**config.mk**
```make
export PLATFORM = ihp-sg13g2
export DESIGN_NAME = filt_result_writer_flat
export DESIGN_NICKNAME = d
export VERILOG_FILES = /design/src/rtl/filt_pkg.sv /design/src/rtl/filt_result_writer_if.sv /design/src/rtl/filt_skid_fifo.sv /design/src/rtl/filt_result_writer.sv /design/src/flat_wrapper.sv
export SDC_FILE = /design/constraint.sdc
export NUM_CORES = 1
export LEC_CHECK = 0
export BUFFER_PORTS_ARGS = -buffer_cell sg13g2_buf_2
export CORE_MARGIN = 17
export CORE_UTILIZATION = 40
export CTS_CLUSTER_DIAMETER = 60
export DETAILED_ROUTE_END_ITERATION = 10
export GPL_ROUTABILITY_DRIVEN = 0
export PLACE_DENSITY = 0.58
export SKIP_LAST_GASP = 1
export SLEW_MARGIN = 0
export SYNTH_ARGS = -nofsm -noshare
export SYNTH_HDL_FRONTEND = slang
export SYNTH_SLANG_ARGS = --single-unit
```
**constraint.sdc**
```tcl
create_clock -name clk -period 4 [get_ports clk]
set_input_delay 0.4 -clock clk [delete_from_list [all_inputs] [get_ports clk]]
set_output_delay 0.4 -clock clk [all_outputs]
set_load 0.03 [all_outputs]
```
**src/rtl/filt_pkg.sv**
```systemverilog
// Types and widths shared by the filter read-address counter and result writer.
package filt_pkg;

    localparam int FILT_CNT_W = 32;

    typedef enum logic [1:0] {
        ST_IDLE = 2'd0,
        ST_RUN  = 2'd1,
        ST_HOLD = 2'd2,
        ST_DONE = 2'd3
    } filt_state_e;

endpackage

```
**src/rtl/filt_result_writer_if.sv**
```systemverilog
// Result stream in from the accelerator plus the write port out to result memory.
interface filt_result_writer_if #(
    parameter int DATA_W = 32,
    parameter int ADDR_W = 32
);
    logic [DATA_W-1:0] in_data;
    logic              in_valid;
    logic              in_ready;
    logic              pause;
    logic              mem_we;
    logic [ADDR_W-1:0] mem_addr;
    logic [DATA_W-1:0] mem_data;

    // slave: the writer itself; master: accelerator and memory side
    modport slave (
        input  in_data, in_valid, pause,
        output in_ready, mem_we, mem_addr, mem_data
    );

    modport master (
        output in_data, in_valid, pause,
        input  in_ready, mem_we, mem_addr, mem_data
    );
endinterface

```
**src/rtl/filt_skid_fifo.sv**
```systemverilog
// Two-entry FIFO between the accelerator handshake and the memory issue slot.
module filt_skid_fifo #(
    parameter int DATA_W = 32
) (
    input  logic              clk,
    input  logic              rst,
    input  logic              i_clear,
    input  logic              i_push,
    input  logic              i_pop,
    input  logic [DATA_W-1:0] i_data,
    output logic [DATA_W-1:0] o_data,
    output logic              o_full,
    output logic              o_empty
);
    logic [DATA_W-1:0] r_mem [2];
    logic              r_wptr;
    logic              r_rptr;
    logic [1:0]        r_cnt;

    always_ff @(posedge clk or posedge rst) begin
        if (rst) begin
            r_wptr <= 1'b0;
            r_rptr <= 1'b0;
            r_cnt  <= '0;
        end else if (i_clear) begin
            r_wptr <= 1'b0;
            r_rptr <= 1'b0;
            r_cnt  <= '0;
        end else begin
            if (i_push) r_wptr <= ~r_wptr;
            if (i_pop)  r_rptr <= ~r_rptr;
            r_cnt <= r_cnt + 2'(i_push) - 2'(i_pop);
        end
    end

    // Storage needs no reset; occupancy alone decides what is valid.
    always_ff @(posedge clk) begin
        if (i_push) r_mem[r_wptr] <= i_data;
    end

    assign o_data  = r_mem[r_rptr];
    assign o_full  = (r_cnt == 2'd2);
    assign o_empty = (r_cnt == 2'd0);
endmodule

```
**src/rtl/filt_result_writer.sv**
```systemverilog
// Buffers accelerator results and writes them to sequential addresses, one write every other cycle.
module filt_result_writer
    import filt_pkg::*;
#(
    parameter int              DATA_W    = 32,
    parameter int              ADDR_W    = 32,
    parameter logic [ADDR_W-1:0] BASE_ADDR = '0
) (
    input  logic                  clk,
    input  logic                  rst,
    input  logic                  enable,
    input  logic [FILT_CNT_W-1:0] filesize,
    filt_result_writer_if.slave   bus,
    output logic [FILT_CNT_W-1:0] count,
    output logic                  done
);
    localparam logic [1:0] S_IDLE = ST_IDLE;
    localparam logic [1:0] S_RUN  = ST_RUN;
    localparam logic [1:0] S_HOLD = ST_HOLD;
    localparam logic [1:0] S_DONE = ST_DONE;

    logic [1:0]            r_state;
    logic [FILT_CNT_W-1:0] r_size;
    logic [FILT_CNT_W-1:0] r_acc;
    logic [FILT_CNT_W-1:0] r_count;
    logic                  r_mem_we;
    logic [ADDR_W-1:0]     r_mem_addr;
    logic [DATA_W-1:0]     r_mem_data;
    logic                  r_done;

    logic                  w_in_ready;
    logic                  w_push;
    logic                  w_pop;
    logic                  w_clear;
    logic                  w_full;
    logic                  w_empty;
    logic [DATA_W-1:0]     w_head;
    logic [ADDR_W-1:0]     w_next_addr;

    assign w_clear     = !enable;
    assign w_in_ready  = (r_state == S_RUN || r_state == S_HOLD) && !w_full && (r_acc < r_size);
    assign w_push      = bus.in_valid && w_in_ready;
    assign w_pop       = enable && (r_state == S_RUN) && !w_empty && !bus.pause;
    assign w_next_addr = BASE_ADDR + ADDR_W'(r_count);

    filt_skid_fifo #(.DATA_W(DATA_W)) u_fifo (
        .clk     (clk),
        .rst     (rst),
        .i_clear (w_clear),
        .i_push  (w_push),
        .i_pop   (w_pop),
        .i_data  (bus.in_data),
        .o_data  (w_head),
        .o_full  (w_full),
        .o_empty (w_empty)
    );

    always_ff @(posedge clk or posedge rst) begin
        if (rst) begin
            r_state    <= S_IDLE;
            r_size     <= '0;
            r_acc      <= '0;
            r_count    <= '0;
            r_mem_we   <= 1'b0;
            r_mem_addr <= '0;
            r_mem_data <= '0;
            r_done     <= 1'b0;
        end else if (!enable) begin
            r_state  <= S_IDLE;
            r_acc    <= '0;
            r_count  <= '0;
            r_done   <= 1'b0;
            r_mem_we <= 1'b0;
        end else begin
            r_mem_we <= 1'b0;
            if (w_push) r_acc <= r_acc + FILT_CNT_W'(1);
            case (r_state)
                S_IDLE: begin
                    r_size <= filesize;
                    if (filesize == '0) begin
                        r_state <= S_DONE;
                        r_done  <= 1'b1;
                    end else begin
                        r_state <= S_RUN;
                    end
                end
                S_RUN: begin
                    if (w_pop) begin
                        r_mem_we   <= 1'b1;
                        r_mem_addr <= w_next_addr;
                        r_mem_data <= w_head;
                        r_count    <= r_count + FILT_CNT_W'(1);
                        r_state    <= S_HOLD;
                    end
                end
                S_HOLD: begin
                    if (r_count == r_size) begin
                        r_state <= S_DONE;
                        r_done  <= 1'b1;
                    end else begin
                        r_state <= S_RUN;
                    end
                end
                S_DONE:  r_done  <= 1'b1;
                default: r_state <= S_IDLE;
            endcase
        end
    end

    assign bus.in_ready = w_in_ready;
    assign bus.mem_we   = r_mem_we;
    assign bus.mem_addr = r_mem_addr;
    assign bus.mem_data = r_mem_data;
    assign count        = r_count;
    assign done         = r_done;
endmodule

```
**src/flat_wrapper.sv**
```systemverilog
// flat-port wrapper written by rule: the top's interface ports become plain ports
module filt_result_writer_flat import filt_pkg::*;
#(
    parameter int              DATA_W    = 32,
    parameter int              ADDR_W    = 32,
    parameter logic [ADDR_W-1:0] BASE_ADDR = '0
)
  (clk, rst, enable, filesize, count, done, bus_in_data, bus_in_valid, bus_pause, bus_in_ready, bus_mem_we, bus_mem_addr, bus_mem_data);
  filt_result_writer_if #(.DATA_W(DATA_W), .ADDR_W(ADDR_W)) bus_i ();
  input  logic clk;
  input  logic rst;
  input  logic enable;
  input  logic [FILT_CNT_W-1:0] filesize;
  output logic [FILT_CNT_W-1:0] count;
  output logic done;
  input wire logic [$bits(bus_i.in_data)-1:0] bus_in_data;
  input wire logic [$bits(bus_i.in_valid)-1:0] bus_in_valid;
  input wire logic [$bits(bus_i.pause)-1:0] bus_pause;
  output wire logic [$bits(bus_i.in_ready)-1:0] bus_in_ready;
  output wire logic [$bits(bus_i.mem_we)-1:0] bus_mem_we;
  output wire logic [$bits(bus_i.mem_addr)-1:0] bus_mem_addr;
  output wire logic [$bits(bus_i.mem_data)-1:0] bus_mem_data;
  assign bus_i.in_data = bus_in_data;
  assign bus_i.in_valid = bus_in_valid;
  assign bus_i.pause = bus_pause;
  assign bus_in_ready = bus_i.in_ready;
  assign bus_mem_we = bus_i.mem_we;
  assign bus_mem_addr = bus_i.mem_addr;
  assign bus_mem_data = bus_i.mem_data;
  filt_result_writer #(.DATA_W(DATA_W), .ADDR_W(ADDR_W), .BASE_ADDR(BASE_ADDR)) u_core (.clk(clk), .rst(rst), .enable(enable), .filesize(filesize), .bus(bus_i), .count(count), .done(done));
endmodule
```
==> results of run 1 <==
-- cell families (layout without fill, tap and decap cells) --
family,Yosys count,count (layout),synth area share
DFF,232,232,0.563
AOI/OAI and AO/OA,143,143,0.0668
and+or+nand+nor,336,336,0.152
muxes,129,129,0.116
xor gates and xnor gates,80,80,0.0575
other,1,64,0.000359
buffers and inverters,111,348,0.0447
-- worst max-delay path by stage --
| stage | end | slack (ns) |
|---|---|---|
| detailed placement | u_core.u_fifo.r_mem[1][29]$_DFFE_PP_ | 1.53 |
| CTS | u_core.u_fifo.r_mem[1][27]$_DFFE_PP_ | 1.52 |
| finish | u_core.u_fifo.r_mem[1][29]$_DFFE_PP_ | 1.52 |
| global placement | u_core.u_fifo.r_mem[1][26]$_DFFE_PP_ | 1.54 |
| floorplan | u_core.bus.mem_addr[0]$_DFFE_PP0P_ | 0.54 |
| global route | u_core.u_fifo.r_mem[1][28]$_DFFE_PP_ | 1.32 |
-- stage by stage --
stage	total power, W	utilization
finish	0.00736	0.494
global route	0.00761	0.494
CTS	0.00741	0.494
detailed placement	0.00488	0.448
global placement	0.00487	0.448
floorplan	0.00457	-
-- layout make-up --
| type | count | area [µm²] | area share |
|---|---|---|---|
| inverter | 28 | 152 | 0.00627 |
| tie | 64 | 464 | 0.0191 |
| multi-input combinational | 688 | 7920 | 0.326 |
| timing repair buffer | 252 | 2130 | 0.0878 |
| clock inverter | 13 | 87.1 | 0.00359 |
| sequential | 232 | 11400 | 0.468 |
| clock buffer | 55 | 2170 | 0.0893 |
-- critical path, stage by stage, from the launching register on --
cell and delay (ns):
sg13g2_dfrbpq_1 0.22, sg13g2_nor2b_1 0.15, sg13g2_o21ai_1 0.08, sg13g2_a221oi_1 0.16
sg13g2_o21ai_1 0.12, sg13g2_a221oi_1 0.26, sg13g2_buf_1 0.22, sg13g2_and2_1 0.14
sg13g2_nand3_1 0.35, sg13g2_buf_1 0.25, sg13g2_buf_1 0.22, sg13g2_mux2_1 0.18
-- cell usage after synthesis --
master / instances
sg13g2_nor2_2: 1
sg13g2_xnor2_1: 30
sg13g2_or4_1: 3
sg13g2_buf_8: 5
sg13g2_mux2_1: 129
sg13g2_a21oi_1: 57
sg13g2_and2_1: 15
sg13g2_buf_4: 4
sg13g2_and4_1: 8
sg13g2_a221oi_1: 7
sg13g2_nor3_1: 9
sg13g2_or3_2: 3
sg13g2_tiehi: 1
sg13g2_o21ai_1: 74
sg13g2_a22oi_1: 3
sg13g2_a21o_1: 1
sg13g2_nor4_1: 21
sg13g2_a21oi_2: 1
sg13g2_and3_2: 1
sg13g2_dfrbpq_1: 232
sg13g2_xor2_1: 50
sg13g2_and3_1: 1
sg13g2_nor3_2: 2
sg13g2_nand2b_1: 28
sg13g2_nand3_1: 27
sg13g2_inv_1: 28
sg13g2_nand4_1: 21
sg13g2_buf_1: 53
sg13g2_nand2_1: 62
sg13g2_nor2b_1: 52
sg13g2_or2_1: 3
sg13g2_buf_2: 21
sg13g2_nor2_1: 60
sg13g2_or3_1: 14
sg13g2_nand3b_1: 5
-- routing by layer --
metal	vias to the layer above	GRT usage	share of wire
Metal4	0	0.00149	0.013
Metal1	4233	-	-
Metal3	82	0.139	0.48
Metal5	-	0	0
Metal2	3626	0.184	0.51
-- state kept, by name (all words and copies together), names as in the netlist --
signal	count
u_core.u_fifo.r_wptr	1
u_core.r_acc	32
u_core.r_state	2
u_core.u_fifo.r_rptr	1
u_core.done	1
u_core.u_fifo.r_mem	64
u_core.bus.mem_data	32
u_core.r_size	32
u_core.bus.mem_addr	32
u_core.bus.mem_we	1
u_core.count	32
u_core.u_fifo.r_cnt	2
-- report_power, final --
part,switching (W),internal (W)
logic,0.000452,0.000419
clock network,0.000783,0.00173
registers,0.000205,0.00377
-- cells in the final DEF (no fill, tap or decap), types with 2 or more instances in the layout --
cell               n
sg13g2_a21oi_1    57
sg13g2_a221oi_1    7
sg13g2_a22oi_1     3
sg13g2_and2_1     15
sg13g2_and4_1      8
sg13g2_buf_1      85
sg13g2_buf_16     40
sg13g2_buf_2     167
sg13g2_buf_8      15
sg13g2_dfrbpq_1  232
sg13g2_inv_1      34
sg13g2_inv_2       6
sg13g2_mux2_1    129
sg13g2_nand2_1    62
sg13g2_nand2b_1   28
sg13g2_nand3_1    27
sg13g2_nand3b_1    5
sg13g2_nand4_1    21
sg13g2_nor2_1     60
sg13g2_nor2b_1    52
sg13g2_nor3_1      9
sg13g2_nor3_2      2
sg13g2_nor4_1     21
sg13g2_o21ai_1    74
sg13g2_or2_1       3
sg13g2_or3_1      14
sg13g2_or3_2       3
sg13g2_or4_1       3
sg13g2_tiehi      64
sg13g2_xnor2_1    30
sg13g2_xor2_1     50
==> metrics.txt, run 1 <==
status=finished clean; total vias in the final route=7941; routed wire length per instance=30.7 µm; Syn. warnings=1; cell at the root of the clock tree=sg13g2_buf_8; data arrival time of the critical path=2.66 ns; final worst path period need=2.48 ns; HPWL after detailed placement=roughly 32 mm; type of element launching the critical path=flip-flop; most area-consuming cells after synthesis=sg13g2_dfrbpq_1, sg13g2_mux2_1, sg13g2_xor2_1; number of cells traversed by the worst hold path=3; # resized after CTS=0; number of clock buffers inserted by TritonCTS=44; maximum clock insertion buffer count=3; Initial Util=0.411; critical-path maximum fanout=8; post-layout net count=1379; Max-Cap Viols=0; first-pass iteration count of the detailed router=4; total leakage power=about 1700 nW; r2r endpoint=u_core.u_fifo.r_mem[1][29]$_DFFE_PP_; residual antenna-violating net count after detailed routing=0; post-detailed-routing wire length=40.9 mm; total of endpoints with negative setup slack in the final report=0; unrepaired setup endpoints after global routing=false; Total Die Area=about 0.067 mm²; Metal3 wire len=19.5 mm; postcts setup bufs=0; peak supply drop=~4.6 mV; die span in x=about 260 µm; share of the clock period used by the worst path=0.620; tapcell count=0; Pins Over Slew Limit=0; flops & latches, synth=about 230; cell count of the worst reg-to-reg path=11; remaining max-slew budget at the tightest pin=0.646; total negative setup slack=0 ns; worst hold-check slack=0.272 ns; clock tree from TritonCTS=built; max-fanout violation count=0; Finished Cell Area=about 0.024 mm²; final standard cell count with taps included and fillers excluded=1332; Synth top area share=0.563; pin count of the biggest net entering global routing=9; Worst R2R Start=u_core.r_size[19]$_DFFE_PP0P_; clock insertion delay at the later pin of the skew report=roughly 0.30 ns; number of diodes added for antenna fixing=0; die span in y=259 µm; Buffers on Ports=167; Final Hold Viols=0; top-level I/O count=168; kind of capture point of the worst setup path=flip-flop; slack of the critical path=1.52 ns; mean number of vias per cell=5.96; synthesized area=0.0202 mm²; Max Clk Rate=403 MHz; DRC violation count after routing=0; global-route wire length before repair=62.1 mm; number of library cell types mapped by synthesis=35; filler cell count in the final layout=2764; number of global-route vias before repair=approximately 8600; reg2reg setup slack=1.52 ns; core outline area=0.0491 mm²; DP Area=0.0220 mm²; number of core rows=58; path type of the worst min-delay path=in2reg; start point of the worst min-delay path=filesize[28]; sequential area share after synthesis=0.563; CTS Hold Bufs=0; measured slew at the worst slew-check pin=slightly below 0.9 ns; critical path launch point=u_core.r_size[19]$_DFFE_PP0P_; Clock Pin Slew Worst Setup and Hold Paths=0.02 ns; library cell with the largest summed area after synthesis=sg13g2_dfrbpq_1; Metal2 wire length=20.9 mm; H-tree depth reported by CTS=3; areal power density over the cells=just over 300 mW/mm²; Req. time, crit path=4.18 ns; number of placed cells counting well taps=1264; class of the most critical setup path=reg2reg; post-route clock skew=0.00821 ns; P&R area growth vs syn=20.3%; ratio of cells with drive above 1 in the final layout=0.178; DP Worst Slack=between 1.5 and 2 ns; detailed router's first-iteration violation count=346; clock net sink count=232; antenna violations before repair=0; aggregate global routing overflow=0; hold-critical path endpoint=u_core.r_size[28]$_DFFE_PP0P_; amount of wire on Metal4 after detailed routing=547 µm; all-layer global routing usage=0.0801; synthesized netlist cell count=1032; average footprint of a synthesized cell=around 20 µm²
Power figures use the tool's default switching activity.
==> run 2, diff against run 1 <==
--- a/config.mk
+++ b/config.mk
@@ -11,7 +11,7 @@
 export CTS_CLUSTER_DIAMETER = 60
 export DETAILED_ROUTE_END_ITERATION = 10
 export GPL_ROUTABILITY_DRIVEN = 0
-export PLACE_DENSITY = 0.58
+export PLACE_DENSITY = 0.61
 export SKIP_LAST_GASP = 1
 export SLEW_MARGIN = 0
 export SYNTH_ARGS = -nofsm -noshare
==> constraint.sdc (replaced) <==
create_clock -name clk -period 2.2 [get_ports clk]
set_input_delay 0.22 -clock clk [delete_from_list [all_inputs] [get_ports clk]]
set_output_delay 0.22 -clock clk [all_outputs]
set_load 0.03 [all_outputs]
==> metrics.txt, run 2 (synthesis gave the netlist of run 1 again) <==
type of element launching the critical path=flip-flop; DRC violation count after routing=0; r2r endpoint=u_core.r_acc[19]$_DFFE_PP0P_; part of the total power dissipated in combinational logic=0.118; remaining max-slew budget at the tightest pin=0.809; Total Die Area=0.0669 mm²; cell at the root of the clock tree=sg13g2_buf_8; # resized after CTS=0; Psw=0.00264 W; total vias in the final route=8109; max-fanout violation count=0; Buffers on Ports=167; path type of the worst min-delay path=in2reg; clock insertion delay at the later pin of the skew report=0.30 ns; DP Worst Slack=0.201 ns; critical path launch point=u_core.r_size[12]$_DFFE_PP0P_; Finished Cell Area=0.0245 mm²; DP Area=0.0222 mm²; all-layer global routing usage=0.0809; peak supply drop=between 7 and 8 mV; number of core rows=58; Final Hold Viols=0; status=finished clean; Clk pwr share=0.349; Max Clk Rate=roughly 490 MHz; post-detailed-routing wire length=41.3 mm; H-tree depth reported by CTS=3; Worst R2R Start=u_core.r_size[12]$_DFFE_PP0P_; Initial Util=0.411; reg2reg setup slack=0.17 ns; cell-internal power=0.0109 W; measured slew at the worst slew-check pin=0.478 ns; routed wire length per instance=~31 µm; data arrival time of the critical path=2.21 ns; most congested layer reported by global routing=Metal2; filler cell count in the final layout=2789; number of clock buffers inserted by TritonCTS=44; commonest non-fill, non-tap cell in the layout=sg13g2_dfrbpq_1; Reg power frac=0.534; pin count of the biggest net entering global routing=9; fraction of power spent switching nets=0.195; top-level I/O count=168; share of the clock period used by the worst path=0.925; Metal2 wire length=about 21 mm; number of cells traversed by the worst hold path=3; final worst path period need=2.03 ns; number of diodes added for antenna fixing=0; total of endpoints with negative setup slack in the final report=0; routing usage on Metal2=0.188; commonest non-fill, non-tap cells in the layout=sg13g2_dfrbpq_1, sg13g2_buf_2, sg13g2_mux2_1; post-route clock skew=0.0127 ns; Largest register FFs=64; postcts setup bufs=0; class of the most critical setup path=reg2reg; maximum clock insertion buffer count=3; cell count of the worst reg-to-reg path=11; HPWL after detailed placement=~33 mm; residual antenna-violating net count after detailed routing=0; worst setup path end=u_core.r_acc[19]$_DFFE_PP0P_; tapcell count=0; amount of wire on Metal4 after detailed routing=slightly above 600 µm; Metal3 routing resource usage after global routing=0.139; areal power density over the cells=roughly 550 mW/mm²; mean number of vias per cell=6.02; fraction of Metal4 tracks used by global routing=0.000776; P&R area growth vs syn=21.4%; critical-path maximum fanout=7; register name with the most flops=u_core.u_fifo.r_mem; Max-Cap Viols=0; Clock Pin Slew Worst Setup and Hold Paths=approximately 0.030 ns; CTS Hold Bufs=0; ratio of cells with drive above 1 in the final layout=0.183; core outline area=0.0491 mm²; Pins Over Slew Limit=0; kind of capture point of the worst setup path=flip-flop; total negative setup slack=0 ns; aggregate global routing overflow=0; antenna violations before repair=0; clock net sink count=232; detailed router's first-iteration violation count=between 300 and 400; clock tree from TritonCTS=built; Req. time, crit path=2.37 ns; die span in y=~260 µm; post-layout net count=1397; total leakage power=1700 nW; unrepaired setup endpoints after global routing=false; first-pass iteration count of the detailed router=4; global-route wire length before repair=62.5 mm; slack of the critical path=0.165 ns; number of global-route vias before repair=8619; Metal3 wire len=19.6 mm; die span in x=about 260 µm
run 2: per-stage QoR:
stage	hold WS, ns	total power [W]	util	instances
2_1_floorplan	0.287	0.00828	-	1095
3_3_place_gp	0.273	0.00887	0.452	1282
3_5_place_dp	0.275	0.00889	0.452	1282
4_1_cts	0.0683	0.0136	0.499	1347
5_1_grt	0.0608	0.0140	0.499	1347
6_report	0.0953	0.0135	0.499	1347
run 2: metal layers:
| metal | vias to the layer above | part of all wire |
|---|---|---|
| Metal2 | 3723 | 0.51 |
| Metal5 | - | 0.0019 |
| Metal1 | 4266 | - |
| Metal4 | 2 | 0.015 |
| Metal3 | 118 | 0.48 |
run 2: worst min-delay path by stage:
stage / startpoint / end
2_1_floorplan: u_core.u_fifo.r_wptr$_DFFE_PP0P_ / u_core.u_fifo.r_wptr$_DFFE_PP0P_
3_3_place_gp: u_core.bus.mem_data[21]$_DFFE_PP0P_ / u_core.bus.mem_data[21]$_DFFE_PP0P_
3_5_place_dp: u_core.bus.mem_data[6]$_DFFE_PP0P_ / u_core.bus.mem_data[6]$_DFFE_PP0P_
4_1_cts: filesize[28] / u_core.r_size[28]$_DFFE_PP0P_
5_1_grt: filesize[28] / u_core.r_size[28]$_DFFE_PP0P_
6_report: filesize[28] / u_core.r_size[28]$_DFFE_PP0P_
run 2: worst max-delay path: stages, from the launching register on:
cell	delay [ns]
sg13g2_dfrbpq_1	0.28
sg13g2_nand2b_1	0.11
sg13g2_a221oi_1	0.15
sg13g2_a21o_1	0.14
sg13g2_nand4_1	0.14
sg13g2_o21ai_1	0.20
sg13g2_buf_1	0.19
sg13g2_nand3_1	0.20
sg13g2_buf_1	0.18
sg13g2_buf_1	0.11
sg13g2_or3_1	0.15
sg13g2_a21oi_1	0.07
run 2: power by group through the flow:
| stage | combinational (W) | sequential (W) | clock, W |
|---|---|---|---|
| after floorplan | 0.000874 | 0.00740 | 0 |
| after global placement | 0.00159 | 0.00728 | 0 |
| after detailed placement | 0.00160 | 0.00729 | 0 |
| after CTS | 0.00161 | 0.00725 | 0.00476 |
| after global routing | 0.00174 | 0.00733 | 0.00493 |
| final | 0.00159 | 0.00723 | 0.00472 |
run 2: final cells by class:
type                       count  area (µm²)  area share
sequential                   232       11400       0.463
multi-input combinational    688        7920       0.323
tie                           64         464      0.0189
timing repair buffer         270        2290      0.0935
clock buffer                  56        2260      0.0920
clock inverter                 9        68.9     0.00281
inverter                      28         154     0.00629
==> run 3, diff against run 2 <==
--- a/config.mk
+++ b/config.mk
@@ -6,6 +6,7 @@
 export NUM_CORES = 1
 export LEC_CHECK = 0
 export BUFFER_PORTS_ARGS = -buffer_cell sg13g2_buf_2
+export CORE_ASPECT_RATIO = 1.2
 export CORE_MARGIN = 17
 export CORE_UTILIZATION = 40
 export CTS_CLUSTER_DIAMETER = 60
==> metrics.txt, run 3 (synthesis gave the netlist of run 1 again) <==
commonest non-fill, non-tap cell in the layout=sg13g2_dfrbpq_1; number of clock buffers inserted by TritonCTS=42; share of the clock period used by the worst path=0.926; max-fanout violation count=0; mean number of vias per cell=6.05; areal power density over the cells=549 mW/mm²; detailed router's first-iteration violation count=410; critical-path maximum fanout=8; cell count of the worst reg-to-reg path=11; routed wire length per instance=31.1 µm; P&R area growth vs syn=21.2%; Clock Pin Slew Worst Setup and Hold Paths=0.03 ns; cell at the root of the clock tree=sg13g2_buf_8; hold-critical path endpoint=u_core.u_fifo.r_mem[0][17]$_DFFE_PP_; peak supply drop=between 15 and 20 mV; r2r endpoint=u_core.r_acc[20]$_DFFE_PP0P_; antenna violations before repair=0; reg2reg setup slack=0.16 ns; clock insertion delay at the later pin of the skew report=0.31 ns; post-detailed-routing wire length=41.9 mm; top-level I/O count=168; status=finished clean; Buffers on Ports=167; unrepaired setup endpoints after global routing=false; HPWL after detailed placement=between 30 and 40 mm; tapcell count=0; aggregate global routing overflow=0; first-pass iteration count of the detailed router=4; final worst path period need=2.04 ns; clock net sink count=approximately 230; all-layer global routing usage=0.0826; start point of the worst min-delay path=bus_in_data[17]; pin count of the biggest net entering global routing=9; Worst R2R Start=u_core.r_size[19]$_DFFE_PP0P_; Largest register FFs=64; residual antenna-violating net count after detailed routing=0; power after layout=0.0134 W; total negative setup slack=0 ns; commonest non-fill, non-tap cells in the layout=sg13g2_dfrbpq_1, sg13g2_buf_2, sg13g2_mux2_1; delay of the slowest cell on the worst path=0.24 ns; total of endpoints with negative setup slack in the final report=0; number of core rows=64; global-route wire length before repair=63.2 mm; maximum clock insertion buffer count=3; kind of capture point of the worst setup path=flip-flop; Max Clk Rate=491 MHz; type of element launching the critical path=flip-flop; post-layout net count=roughly 1400; remaining max-slew budget at the tightest pin=0.787; Final Hold Viols=0; number of cells traversed by the worst hold path=2; register name with the most flops=u_core.u_fifo.r_mem; Req. time, crit path=about 2.4 ns; cell breakdown of the critical path=nor2b_1, o21ai_1, a221oi_1, o21ai_1, a221oi_1, buf_2, nand3_1, buf_1, buf_1, or3_2, a21oi_1; die span in y=280 µm; total leakage power=1730 nW; Pins Over Slew Limit=0; measured slew at the worst slew-check pin=approximately 0.53 ns; clock tree from TritonCTS=built; total vias in the final route=8155; post-route clock skew=0.00821 ns; die span in x=239 µm; Total Die Area=around 0.067 mm²; ratio of cells with drive above 1 in the final layout=0.185; Initial Util=0.408; number of diodes added for antenna fixing=0; class of the most critical setup path=reg2reg; path type of the worst min-delay path=in2reg; Max-Cap Viols=0; data arrival time of the critical path=2.22 ns; number of global-route vias before repair=8559; core outline area=0.0495 mm²; H-tree depth reported by CTS=3; DRC violation count after routing=0; critical-path cell with the highest stage delay=sg13g2_dfrbpq_1
run 3: changes by cell type in the layout (fill, tap and decap cells not counted), sizes merged:
| cell | delta |
|---|---|
| buf | +3 |
| inv | -2 |
run 3: timing repair:
item                       in CTS  in global routing
setup endpoints to repair       0                 78
resized for setup               0                  6
setup buffers                   0                  4
hold buffers                    0                  0
run 3: how the worst max path moves through the flow:
stage,startpoint,end,cells past startpoint
2_1_floorplan,rst,u_core.bus.mem_addr[0]$_DFFE_PP0P_,1
3_3_place_gp,u_core.r_size[15]$_DFFE_PP0P_,u_core.u_fifo.r_mem[0][28]$_DFFE_PP_,10
4_1_cts,u_core.r_size[19]$_DFFE_PP0P_,u_core.u_fifo.r_mem[0][0]$_DFFE_PP_,10
5_1_grt,u_core.r_size[19]$_DFFE_PP0P_,u_core.u_fifo.r_mem[0][25]$_DFFE_PP_,10
3_5_place_dp,u_core.r_size[19]$_DFFE_PP0P_,u_core.u_fifo.r_mem[0][0]$_DFFE_PP_,10
6_report,u_core.r_size[19]$_DFFE_PP0P_,u_core.r_acc[20]$_DFFE_PP0P_,11
run 3: report_power, final:
group	switching (W)	internal, W
registers	0.000386	0.00685
logic	0.000828	0.000770
clock network	0.00141	0.00320
total	0.00262	0.0108
run 3: routing by layer:
metal   part of all wire  GRT usage  vias up  wire length [µm]
Metal5                 0          0        -                 0
Metal3              0.45      0.130      143             18700
Metal2              0.53      0.208     3740             22200
Metal1                 -          -     4272                 -
Metal4             0.026   0.000861        0              1080
run 3: cell type report:
cell class	instances	area, µm²
Clock inverter	7	43.5
Clock buffer	55	2210
Sequential cell	232	11400
Timing Repair Buffer	274	2320
Tie cell	64	464
Fill cell	2789	25000
Inverter	28	154
Multi-Input combinational cell	688	7930
run 3: critical path, delay by kind of cell (launching register included):
kind | cells | cell delay, ns
flip-flops | 1 | 0.24
AND/OR/NAND/NOR | 3 | 0.46
AO/OA/AOI/OAI | 5 | 0.70
buffers and inverters | 3 | 0.51
run 3: per-stage QoR:
step / cell area [µm²] / worst slack [ns] / hold WS (ns) / std cells / utilization
2_1_floorplan: 20700 / 0.318 / 0.287 / 1095 / -
3_3_place_gp: 22200 / 0.156 / 0.273 / 1282 / 0.449
3_5_place_dp: 22200 / 0.0417 / 0.275 / 1282 / 0.449
4_1_cts: 24400 / 0.0239 / 0.0879 / 1344 / 0.494
5_1_grt: 24500 / 0.0109 / 0.0829 / 1348 / 0.495
6_report: 24500 / 0.162 / 0.117 / 1348 / 0.495
